[src/rtl/instr_sequencer.sv]
// instr_sequencer: IR/SM/flag registers, HALT/resume handling and one-hot instruction decode.
module instr_sequencer #(
  parameter int CNT_W = 16
) (
  input  logic             clk,
  input  logic             rst,
  input  logic [7:0]       bus_in,
  input  logic             ir_ld,
  input  logic             sm_en,
  input  logic             cf_en,
  input  logic             zf_en,
  input  logic             alu_cout,
  input  logic             alu_zero,
  input  logic             resume,
  output logic [7:0]       ir,
  output logic             sm,
  output logic             c,
  output logic             z,
  output logic             mova,
  output logic             movb,
  output logic             movc,
  output logic             add,
  output logic             sub,
  output logic             and1,
  output logic             not1,
  output logic             rsr,
  output logic             rsl,
  output logic             jmp,
  output logic             jz,
  output logic             jc,
  output logic             in1,
  output logic             out1,
  output logic             nop,
  output logic             halt,
  output logic             halted,
  output logic [CNT_W-1:0] instr_cnt
);
  localparam logic [3:0] MOVA = 4'd0, MOVB = 4'd1, MOVC = 4'd2, ADD = 4'd3;
  localparam logic [3:0] SUB = 4'd4, AND1 = 4'd5, NOT1 = 4'd6, RSR = 4'd7;
  localparam logic [3:0] RSL = 4'd8, JMP = 4'd9, JZ = 4'd10, JC = 4'd11;
  localparam logic [3:0] IN1 = 4'd12, OUT1 = 4'd13, NOP = 4'd14, HALT = 4'd15;
  logic [3:0]  op;
  logic [1:0]  rd;
  logic [1:0]  rs;
  logic [3:0]  idx;
  logic [15:0] lines;
  logic        sm_nxt;
  assign op = ir[7:4];
  assign rd = ir[3:2];
  assign rs = ir[1:0];
  always_comb begin
    idx = op == 4'hF ? (rd == 2'b11 ? MOVB : rs == 2'b11 ? MOVC : MOVA) :
          op == 4'h9 ? ADD :
          op == 4'h6 ? SUB :
          op == 4'hB ? AND1 :
          op == 4'h5 ? NOT1 :
          op == 4'h2 ? IN1 :
          op == 4'h4 ? OUT1 :
          op == 4'hA && rs == 2'b00 ? RSR :
          op == 4'hA && rs == 2'b11 ? RSL :
          ir == 8'h30 ? JMP :
          ir == 8'h31 ? JZ :
          ir == 8'h32 ? JC :
          ir == 8'h80 ? HALT : NOP;
    lines = sm ? 16'(1) << idx : 16'd0;
    sm_nxt = halted && resume ? 1'b0 : sm ^ sm_en;
  end
  assign {halt, nop, out1, in1, jc, jz, jmp, rsl, rsr, not1, and1, sub, add, movc, movb, mova} = lines;
  assign halted = halt;
  always_ff @(posedge clk) begin
    if (rst) begin
      ir        <= 8'h00;
      sm        <= 1'b0;
      c         <= 1'b0;
      z         <= 1'b0;
      instr_cnt <= '0;
    end else begin
      if (ir_ld) ir <= bus_in;
      sm <= sm_nxt;
      if (sm && cf_en) c <= alu_cout;
      if (sm && zf_en) z <= alu_zero;
      if (sm && !sm_nxt) instr_cnt <= instr_cnt + CNT_W'(1);
    end
  end
endmodule

[config.mk]
export PLATFORM = asap7
export DESIGN_NAME = instr_sequencer
export DESIGN_NICKNAME = d
export VERILOG_FILES = /design/src/rtl/instr_sequencer.sv
export SDC_FILE = /design/constraint.sdc
export NUM_CORES = 1
export LEC_CHECK = 0
export BUFFER_PORTS_ARGS = -buffer_cell BUFx4_ASAP7_75t_R
export CORE_ASPECT_RATIO = 1.2
export CORE_MARGIN = 3
export CORE_UTILIZATION = 30
export CORNER = TC
export DETAILED_ROUTE_END_ITERATION = 7
export GPL_ROUTABILITY_DRIVEN = 0
export RECOVER_POWER = 25
export SLEW_MARGIN = 25
export SYNTH_ARGS = -nofsm -noshare
export SYNTH_HDL_FRONTEND = slang
export SYNTH_SLANG_ARGS = --single-unit
[constraint.sdc]
# times in ps, capacitances in fF
create_clock -name clk -period 395 [get_ports clk]
set_input_delay 59.25 -clock clk [delete_from_list [all_inputs] [get_ports clk]]
set_output_delay 59.25 -clock clk [all_outputs]
set_load 10 [all_outputs]
==> summary.md, run 1 <==
| Metric | Value |
|---|---|
| Outcome | complete, no violations |
| Syn-to-layout area delta | 36.7% |
| Req. time, crit path | 336 ps |
| Die Wd | 14.6 um |
| Placed Area | 33.9 um^2 |
| Drt drc | 0 |
| RSZ-0062 raised after global routing | yes |
| Leak Pwr | 0.0382 uW |
| Site Rows | 37 |
| WL M4 | 111 um |
| XOR/XNOR Fraction of Synth Area | 6.06% |
| I/O pins | 61 |
| Worst-Margin Slew | 144 ps |
| Via-to-Cell Ratio | 5.94 |
| Worst EP arrival | 329 ps |
| H-tree levels | 1 |
| Initial Util | 31.1% |
| Filler cells | 474 |
| Final period utilization | 98.2% |
| WS Path Type | reg2out |
| Grt ovf | 0 |
| Pre-CTS WS | 41.3 ps |
| Worst Hold Depth | 2 |
| Detail Route Antenna Nets | 0 |
| Quantity of hold-fixing buffers added after cts | 0 |
| Max VDD drop | 1470 uV |
| Synth cell types | 29 |
| Nets | 312 |
| Area taken by multi-input logic gates | 15.8 um^2 |
| CTS tree | built |
| Placed cells | 351 |
| Max Clock Freq | 2580 MHz |
| Synth Area per Inst | 0.117 um^2 |
| Port Buf Inserts | 60 |
| Power Dens Cells | 5150 nW/um^2 |
| Max FO, Critical Path | 5 |
| DR iter-0 viols | 68 |
| CTS Root Cell | BUFx2 |
| First-pass detailed-route iteration total | 4 |
| WL per Instance | 1.96 um |
| Setup crit start | ir[4] |
| Final wirelength | 723 um |
| Netlist Area Pre-Place | 26.5 um^2 |
| Worst-path clk slew | 46 ps |
| Main combinational cell family by area after synthesis | simple AND/OR/NAND/NOR gates |
| FF+latch area | 7.95 um^2 |
| Die height | 16.3 um |
| Worst hold start | rst |
| Mapped Cells | 227 |
| Clock latency on the worst-skew pair | 53 ps |
| Sequential share of the synthesized area | 29.7% |
| Slew HR | 54.9% |
| Number of max-cap violations | 0 |
| Final critical-path required period | 388 ps |
| R2R cell count | 6 |
| Synth warn | 1 |
| Core ar. | 85.2 um^2 |
| Global-route wire length before repair | 1.07 mm |
| Post-synthesis simple-gate area fraction | 35.6% |
| Cts bufs inserted | 3 |
| Final hold viol count | 0 |
| Endpoints failing setup | 0 |
| Die Area | 237 um^2 |
| Fin. max-slew vios | 0 |
| Fraction of layout instances using a drive strength above 1 | 51.0% |
| Tot Pwr | 186 uW |
| Clock skew | 6.13 ps |
| Vias in the first global route | 2090 |
| Vias | 2185 |
| Register bit total from synthesis | 27 |
| Post-Syn Nets | 244 |
| Non-filler instance count after layout | 368 |
| Tot GR Track Use | 3.56% |
| CTS sink cnt | 27 |
| RR Startpoint | ir[5] |
| Largest net degree at the start of global routing | 24 |
| Clock buffer depth | 2 |
| Fin util | 42.5% |
| Worst Slack Setup Final | 7.13 ps |
| Final Instance Area | 36.2 um^2 |
| Adder-Cell Fraction of Synth Area | 0% |
| Detailed placer's ending HPWL | 584 um |
| Critical Path End Type | output port |
| Ant. Diodes | 0 |
| DRT M2 WL | 242 um |
| Post-synthesis compound-gate area fraction | 17.0% |
| M3 WL | 330 um |
| Startpoint types | register |
| Worst min path class | in2reg |
## Yosys cell counts, drive strengths merged
master / instances / share of area [%]
INV: 43 / 7.4
DFFHQN: 27 / 30
OA211: 20 / 8.8
NAND2: 18 / 5.9
AND2: 13 / 4.3
BUF: 13 / 4.2
AND3: 11 / 3.7
OR3: 10 / 3.3
XNOR2: 10 / 6.1
AO21: 8 / 2.6
NOR2: 8 / 2.6
OR2: 7 / 2.3
OA21: 6 / 2.3
OR4: 6 / 2.3
AND5: 5 / 3.5
NOR3: 5 / 3.0
OR5: 5 / 2.2
AOI21: 4 / 1.8
AND4: 3 / 1.2
NAND3: 2 / 1.2
AO22: 1 / 0.50
AOI22: 1 / 0.55
OAI21: 1 / 0.44
## sequential cells by signal, summed over array words and instances, names as in the netlist
signal / flops
z: 1
sm: 1
ir: 8
instr_cnt: 16
c: 1
## area by class of cell
type                    instances  share of cell area (%)
repair buffers                 76                    21.7
multi-input cells             144                    43.7
flip-flops and latches         27                    22.0
inverters                      43                    5.48
clock buffers                   4                    1.17
well taps                      74                    5.96
## cell families after synthesis
kind of cell           Yosys count
AND/OR/NAND/NOR                 93
buffers and inverters           56
AO/OA/AOI/OAI                   41
flip-flops                      27
XOR/XNOR                        10
## final timing paths
kind                       end  slack [ps]
hold reg to reg   instr_cnt[5]          55
setup / recovery          halt           7
setup reg to reg  instr_cnt[5]          88
hold / removal              sm          20
## power by group
part | internal [uW] | leakage, uW | switching, uW | total [uW]
Clock | 18.5 | 0.000512 | 25.2 | 43.7
Sequential | 83.1 | 0.00625 | 3.12 | 86.2
Combinational | 23.9 | 0.0314 | 32.6 | 56.5
## cells in the final DEF, fill, tap and decap left out, drive strengths merged, types with 4 or more instances in the layout
cell    Yosys  layout
BUF        13      80
INV        43      43
DFFHQN     27      27
OA211      20      20
NAND2      18      18
AND2       13      13
AND3       11      11
OR3        10      10
XNOR2      10      10
NOR2        8       8
AO21        8       8
OR2         7       7
OA21        6       6
OR4         6       6
OR5         5       5
NOR3        5       5
AND5        5       5
AOI21       4       4
## repair_timing
item,4_1_cts,5_1_grt
endpoints found under the setup margin,7,6
resized for setup,8,16
pin swaps,1,16
setup buffers,10,3
## critical path, cell delays in order (launching register included)
cell and delay [ps]:
DFFHQNx2 81, BUFx6f 25, XNOR2x2 33, OR3x1 28
OA211x2 41, NAND2x1 17, NOR3x1 20, BUFx6f 28
## stage by stage
| step | TNS [ps] | hold WS [ps] |
|---|---|---|
| 2_1_floorplan | 0 | 54.0 |
| 3_3_place_gp | 0 | 56.8 |
| 3_5_place_dp | 0 | 57.0 |
| 4_1_cts | -1.84 | 18.5 |
| 5_1_grt | -13.3 | 17.8 |
| 6_report | 0 | 20.0 |
## routing by layer
layer	vias to the layer above	track usage (%)	share of wire, %
M1	897	-	-
M3	102	7.12	46
M6	0	0	0
M4	32	3.19	15
M5	0	1.19	5.4
M2	1154	5.97	33
M7	-	0	0
Note: power is estimated with default switching activity, not from simulation.
==> run 2, diff against run 1 <==
--- a/config.mk
+++ b/config.mk
@@ -5,7 +5,9 @@
 export SDC_FILE = /design/constraint.sdc
 export NUM_CORES = 1
 export LEC_CHECK = 0
+export ABC_AREA = 1
 export BUFFER_PORTS_ARGS = -buffer_cell BUFx4_ASAP7_75t_R
+export CAP_MARGIN = 30
 export CORE_ASPECT_RATIO = 1.2
 export CORE_MARGIN = 3
 export CORE_UTILIZATION = 30
==> run 2 against run 1 <==
The run now ends with setup timing unresolved. Combinational power shrank 2%. Non-clock buffer count shrank 1. Largest power group unchanged. Cell count grew 9.8%. Global-route usage shrank 0.13 points. Design area grew 8.6%. Hold slack gained 2.2 ps.
==> summary.md, run 2 <==
| Metric | Value |
|---|---|
| Outcome | finished, violations left (was complete, no violations) |
| Failing checks | setup timing |
| Post-synthesis compound-gate area fraction | 17.3% (was 17.0%) |
| Clock share of power | 23.7% (was 23.4%) |
| Port Buf Inserts | 60 (unchanged) |
| Largest registers | instr_cnt: 16 flops, ir: 8 flops (unchanged) |
| Max VDD drop | 1630 uV (was 1470 uV) |
| CTS tree | built (unchanged) |
| WL per Instance | 1.82 um (was 1.96 um) |
| Synth async-reset ratio | 0% (unchanged) |
| Final hold viol count | 0 (unchanged) |
| Area taken by multi-input logic gates | 19.2 um^2 (was 15.8 um^2) |
| DR iter-0 viols | 35 (was 68) |
| Req. time, crit path | 336 ps (about the same) |
| Max FO, Critical Path | 4 (was 5) |
| Quantity of hold-fixing buffers added after cts | 0 (unchanged) |
| Detail Route Antenna Nets | 0 (unchanged) |
| Internal power | 124 uW (was 126 uW) |
| Final period utilization | 101% (was 98.2%) |
| Largest net degree at the start of global routing | 21 (was 24) |
| Worst-Margin Slew | 139 ps (was 144 ps) |
| Net Sw Power | 62.6 uW (was 60.9 uW) |
| Vias | 2212 (was 2185) |
| Sequential share of the synthesized area | 27.0% (was 29.7%) |
| Syn-to-layout area delta | 34.8% (was 36.7%) |
| Startpoint types | register (unchanged) |
| Cts bufs inserted | 3 (unchanged) |
| Slowest stage cell, crit path | DFFHQNx2 (unchanged) |
| Power Dens Cells | 4740 nW/um^2 (was 5150 nW/um^2) |
| Fin util | 41.6% (was 42.5%) |
| Commonest non-fill, non-tap cell in the layout | BUFx4 (unchanged) |
| Post-synthesis simple-gate area fraction | 40.7% (was 35.6%) |
| Biggest register | instr_cnt (unchanged) |
| Most used DFF post-synth | DFFHQNx1 (unchanged) |
| Site Rows | 39 (was 37) |
| Synth cell types | 22 (was 29) |
| I/O pins | 61 (unchanged) |
| Critical Path Max Stage Delay | 85 ps (was 81 ps) |
| Most frequent cells in the layout | BUFx4 (48), NAND2x1 (34), INVx1 (33) (was BUFx4 (49), INVx1 (39), DFFHQNx1 (22)) |
| H-tree levels | 1 (unchanged) |
| CTS Root Cell | BUFx2 (unchanged) |
| Clock skew | 6.10 ps (was 6.13 ps) |
| Register bit total from synthesis | 27 (unchanged) |
| Hold slack final | 22.2 ps (was 20.0 ps) |
| Top-area cell type share of the netlist area | 27.0% (was 29.7%) |
| Worst-path clk slew | 50 ps (was 46 ps) |
| Clock latency on the worst-skew pair | 54 ps (was 53 ps) |
| Seq pwr share | 46.5% (was 46.2%) |
| Post-Syn Nets | 274 (was 244) |
| Netlist Area Pre-Place | 29.2 um^2 (was 26.5 um^2) |
| Clock buffer depth | 2 (unchanged) |
| RSZ-0062 raised after global routing | yes (unchanged) |
| Core ar. | 94.4 um^2 (was 85.2 um^2) |
| Final critical-path required period | 400 ps (was 388 ps) |
| Final Instance Area | 39.3 um^2 (was 36.2 um^2) |
| Most frequent cell after synthesis | NAND2x1 (was INVx1) |
| Power share of the combinational group | 29.8% (was 30.3%) |
| WS Path Type | reg2out (unchanged) |
| Max reg flops | 16 (unchanged) |
| Synth warn | 1 (unchanged) |
| First-pass detailed-route iteration total | 4 (unchanged) |
| XOR/XNOR Fraction of Synth Area | 5.50% (was 6.06%) |
| Worst EP arrival | 341 ps (was 329 ps) |
| Switching share of power | 33.6% (was 32.7%) |
| Final wirelength | 735 um (was 723 um) |
| Vias in the first global route | 2079 (was 2090) |
| Worst Slack Setup Final | -4.86 ps (was 7.13 ps) |
| Fraction of layout instances using a drive strength above 1 | 49.1% (was 51.0%) |
| Ant. Diodes | 0 (unchanged) |
| Fin. max-slew vios | 0 (unchanged) |
| Crit-path cells | INVx2, NOR2x1, AND3x4, INVx1, AND2x2, INVx2, NOR2x1, NAND2x1, OR2x2, NOR2x1, BUFx6f (was BUFx6f, XNOR2x2, OR3x1, OA211x2, NAND2x1, NOR3x1, BUFx6f) |
| Detailed placer's ending HPWL | 608 um (was 584 um) |
| Endpoints failing setup | 4 (was 0) |
| Main combinational cell family by area after synthesis | simple AND/OR/NAND/NOR gates (unchanged) |
| Via-to-Cell Ratio | 5.48 (was 5.94) |
| Drt drc | 0 (unchanged) |
| Synth Area per Inst | 0.113 um^2 (was 0.117 um^2) |
| Crit-path most repeated cell | NOR2x1 (was BUFx6f) |
| Slew HR | 56.4% (was 54.9%) |
| Worst min path class | in2reg (unchanged) |
| Die height | 16.8 um (was 16.3 um) |
| Setup TNS | -17.5 ps (was 0 ps) |
| Largest area contributor in the netlist | DFFHQNx1 (unchanged) |
| Initial Util | 30.9% (was 31.1%) |
| Die Wd | 15 um (was 14.6 um) |
| Grt ovf | 0 (unchanged) |
| FF+latch area | 7.92 um^2 (was 7.95 um^2) |
| Mapped Cells | 257 (was 227) |
| Largest cells by area after synthesis | DFFHQNx1 (27%), NAND2x1 (11%), NOR2x1 (9.6%), OA21x2 (9.5%), AND2x2 (6.0%) (was DFFHQNx1 (30%), OA211x2 (8.8%), INVx1 (6.4%), XNOR2x2 (6.1%), NAND2x1 (5.9%)) |
| Tot GR Track Use | 3.43% (was 3.56%) |
| Nets | 344 (was 312) |
| Critical Path End Type | output port (unchanged) |
| Adder-Cell Fraction of Synth Area | 0% (unchanged) |
| Most frequent cells after synthesis | NAND2x1 (37), INVx1 (35), NOR2x1 (32) (was INVx1 (39), DFFHQNx1 (27), OA211x2 (20)) |
| Filler cells | 495 (was 474) |
| Die Area | 252 um^2 (was 237 um^2) |
| Max Clock Freq | 2500 MHz (was 2580 MHz) |
| Leak Pwr | 0.0411 uW (was 0.0382 uW) |
| CTS sink cnt | 27 (unchanged) |
| Global-route wire length before repair | 1.09 mm (was 1.07 mm) |
| Number of max-cap violations | 0 (unchanged) |
| Pre-CTS WS | 37.0 ps (was 41.3 ps) |
| Placed Area | 37.0 um^2 (was 33.9 um^2) |
## run 2: cell types whose count changed after synthesis, moves of 7 or more
cell / delta
AND2x2: +7
NAND2x1: +19
NOR2x1: +24
OA211x2: -18
OA21x2: +21
XNOR2x2: -10
XOR2x2: +10
## run 2: logic make-up after synthesis
logic type / after synthesis
AND/OR/NAND/NOR: 123
XOR/XNOR: 10
buffers and inverters: 50
AO/OA/AOI/OAI: 47
flip-flops: 27
## run 2: repair_timing
action | 4_1_cts | 5_1_grt
resized for setup | 23 | 5
pin swaps | 9 | 11
setup buffers | 10 | 1
endpoints found under the setup margin | 6 | 6
## run 2: worst paths after layout
kind / endpoint / depth (start not counted) / slack (ps) / start
worst min register to register: instr_cnt[1] / 1 / 56 / instr_cnt[1]
worst max-delay path: nop / 11 / -5 / ir[4]
worst min-delay path: instr_cnt[15] / 2 / 22 / rst
worst max register to register: instr_cnt[4] / 9 / 59 / ir[6]
## run 2: power by group through the flow
stage | clock [uW] | sequential [uW] | combinational (uW)
after floorplan | 0 | 88.7 | 40.4
after global placement | 0 | 89.8 | 51.6
after detailed placement | 0 | 89.9 | 51.5
after CTS | 46.1 | 86.6 | 56.2
after global routing | 48.4 | 86.9 | 57.9
final | 44.2 | 86.6 | 55.6
## run 2: final cells by class
class	instances	share of cell area, %
Timing Repair Buffer	75	19.3
Multi-Input combinational cell	180	48.8
Sequential cell	27	20.1
Clock buffer	4	1.08
Tap cell	78	5.79
Inverter	40	4.86
## run 2: metrics by stage
step / cells / total power, uW
after floorplan: 257 / 129
after global placement: 389 / 141
after detailed placement: 389 / 141
after CTS: 403 / 189
after global routing: 404 / 193
final: 404 / 186
## run 2: critical path: cells and delay by family (launching register included)
| kind | cells | cell delay, ps |
|---|---|---|
| buf+inv | 4 | 56 |
| flops | 1 | 85 |
| simple gates | 7 | 146 |
## run 2: per-layer routing
metal | share of wire (%) | wire (um) | vias up | global-route usage, %
M7 | 0 | 0 | - | 0
M5 | 8.7 | 64 | 2 | 2.30
M3 | 45 | 334 | 102 | 6.45
M4 | 8.4 | 62 | 42 | 1.35
M2 | 37 | 273 | 1127 | 6.75
M6 | 0 | 0 | 0 | 0
M1 | - | - | 939 | -
==> run 3, diff against run 2 <==
--- a/config.mk
+++ b/config.mk
@@ -5,10 +5,9 @@
 export SDC_FILE = /design/constraint.sdc
 export NUM_CORES = 1
 export LEC_CHECK = 0
-export ABC_AREA = 1
+export ABC_AREA = 0
 export BUFFER_PORTS_ARGS = -buffer_cell BUFx4_ASAP7_75t_R
 export CAP_MARGIN = 30
-export CORE_ASPECT_RATIO = 1.2
 export CORE_MARGIN = 3
 export CORE_UTILIZATION = 30
 export CORNER = TC
==> run 3 against run 2 <==
The flow now finishes without violations. Non-clock buffer count increased by 3. Hold slack got worse by 3.0 ps. Critical path depth down 5. Critical path type unchanged. Critical endpoint is now halted.
==> summary.md, run 3 (synthesis results as in run 1) <==
| Metric | Value |
|---|---|
| Final hold viol count | 0 (unchanged) |
| Clock skew | 3.19 ps (was 6.10 ps) |
| Drt drc | 0 (unchanged) |
| Final critical-path required period | 385 ps (was 400 ps) |
| Clock latency on the worst-skew pair | 52 ps (was 54 ps) |
| Fraction of layout instances using a drive strength above 1 | 50.0% (was 49.1%) |
| CTS Root Cell | BUFx2 (unchanged) |
| Filler cells | 419 (was 495) |
| WL per Instance | 2.01 um (was 1.82 um) |
| Outcome | complete, no violations (was finished, violations left) |
| CTS tree | built (unchanged) |
| Slowest stage cell, crit path | DFFHQNx2 (unchanged) |
| Tot GR Track Use | 3.55% (was 3.43%) |
| Critical Path End Type | output port (unchanged) |
| Cell family with most CP delay | simple AND/OR/NAND/NOR gates (unchanged) |
| Fin. max-slew vios | 0 (unchanged) |
| Cts bufs inserted | 3 (unchanged) |
| Nets | 314 (was 344) |
| Biggest register | instr_cnt (unchanged) |
| H-tree levels | 1 (unchanged) |
| WS Path Type | reg2out (unchanged) |
| Final Instance Area | 35.9 um^2 (was 39.3 um^2) |
| Commonest non-fill, non-tap cell in the layout | BUFx4 (unchanged) |
| Largest net degree at the start of global routing | 24 (was 21) |
| Global-route wire length before repair | 1.09 mm (about the same) |
| Grt ovf | 0 (unchanged) |
| Largest registers | instr_cnt: 16 flops, ir: 8 flops (unchanged) |
| Ant. Diodes | 0 (unchanged) |
| Vias | 2180 (was 2212) |
| Vias in the first global route | 2037 (was 2079) |
| I/O pins | 61 (unchanged) |
| Number of max-cap violations | 0 (unchanged) |
| Crit-path cells | INVx3, OR5x1, OA211x2, NAND2x1, NOR3x1, BUFx6f (was INVx2, NOR2x1, AND3x4, INVx1, AND2x2, INVx2, NOR2x1, NAND2x1, OR2x2, NOR2x1, BUFx6f) |
| CP bufs+invs | 2 (was 4) |
| Req. time, crit path | 336 ps (about the same) |
| Detailed placer's ending HPWL | 582 um (was 608 um) |
| Tot Pwr | 201 uW (was 186 uW) |
| Endpoints failing setup | 0 (was 4) |
| Placed Area | 33.8 um^2 (was 37.0 um^2) |
| DR iter-0 viols | 44 (was 35) |
| Slew HR | 56.3% (was 56.4%) |
| Fin util | 43.2% (was 41.6%) |
| Max Clock Freq | 2600 MHz (was 2500 MHz) |
| Critical Path Max Stage Delay | 81 ps (was 85 ps) |
| Most frequent cells in the layout | BUFx4 (50), INVx1 (39), DFFHQNx1 (24) (was BUFx4 (48), NAND2x1 (34), INVx1 (33)) |
| First-pass detailed-route iteration total | 2 (was 4) |
| Worst-path clk slew | 46 ps (was 50 ps) |
| Worst min path class | in2reg (unchanged) |
| Site Rows | 33 (was 39) |
| Port Buf Inserts | 60 (unchanged) |
| Syn-to-layout area delta | 35.7% (was 34.8%) |
| Worst EP arrival | 326 ps (was 341 ps) |
| Detail Route Antenna Nets | 0 (unchanged) |
| Die Wd | 15.4 um (was 15 um) |
| Power Dens Cells | 5580 nW/um^2 (was 4740 nW/um^2) |
| Die Area | 237 um^2 (was 252 um^2) |
| Max FO, Critical Path | 8 (was 4) |
| Core ar. | 83.2 um^2 (was 94.4 um^2) |
| Final wirelength | 727 um (was 735 um) |
| Max VDD drop | 1990 uV (was 1630 uV) |
| Max reg flops | 16 (unchanged) |
| Worst-Margin Slew | 140 ps (was 139 ps) |
| CTS sink cnt | 27 (unchanged) |
| Initial Util | 31.8% (was 30.9%) |
| Clock buffer depth | 2 (unchanged) |
| Final period utilization | 97.4% (was 101%) |
| Die height | 15.4 um (was 16.8 um) |
| Leak Pwr | 0.0382 uW (was 0.0411 uW) |
| Via-to-Cell Ratio | 6.02 (was 5.48) |
| Startpoint types | register (unchanged) |
-- run 3: cell count changes in the layout (fill, tap and decap cells not counted), sizes merged, moves of 6 or more --
cell and change:
NOR2 -26, OA21 -21, OR4 +6, XNOR2 +10, AND2 -7, NAND2 -19, OA211 +18, AOI21 -6
XOR2 -10, AO21 +6, OR3 +6
-- run 3: worst reg2reg max path: stages (launching register included) --
cell      delay, ps
DFFHQNx1         69
BUFx6f           24
AND5x2           43
AND4x1           65
OAI21x1          33
OR4x1            49
AOI21x1          14
-- run 3: final cells by class --
cell class | instances | area, um^2 | area share [%]
Timing Repair Buffer | 78 | 7.92 | 22.0
Clock buffer | 4 | 0.656 | 1.83
Tap cell | 66 | 1.92 | 5.36
Inverter | 43 | 1.97 | 5.48
Sequential cell | 27 | 7.92 | 22.0
Multi-Input combinational cell | 144 | 15.5 | 43.3
-- run 3: path summary, 6_finish.rpt --
kind	cells after the start	start	end	slack, ps
worst max-delay path	6	ir[4]	halted	10
worst min-delay path	2	rst	sm	19
worst max register to register	6	ir[6]	instr_cnt[5]	87
worst min register to register	1	instr_cnt[5]	instr_cnt[5]	55
-- run 3: power by group --
group	internal (uW)	switching, uW	total, uW
Sequential	83.0	3.48	86.5
Clock	32.9	26.0	59.0
Combinational	23.3	31.8	55.1
-- run 3: repair_timing --
action,4_1_cts,5_1_grt
gates resized for setup,4,12
setup endpoints to repair,7,5
hold buffers,0,0
pin swaps,1,6
setup buffers,6,8
gates cloned,0,0
-- run 3: through the flow --
stage | std cells | setup WS [ps] | hold slack, ps | setup TNS (ps)
floorplan | 227 | 2.48 | 54.0 | 0
CTS | 354 | -0.930 | 17.2 | -3.24
global placement | 344 | 40.6 | 57.1 | 0
finish | 362 | 10.2 | 19.2 | 0
detailed placement | 344 | 37.0 | 56.8 | 0
global route | 362 | -0.514 | 16.3 | -0.514
-- run 3: per-layer routing --
layer	global-route usage [%]	wire length, um	up-vias
M7	0	0	-
M1	-	-	901
M2	7.03	267	1111
M5	1.74	52	0
M3	6.59	325	123
M4	2.07	82	45
M6	0	0	0
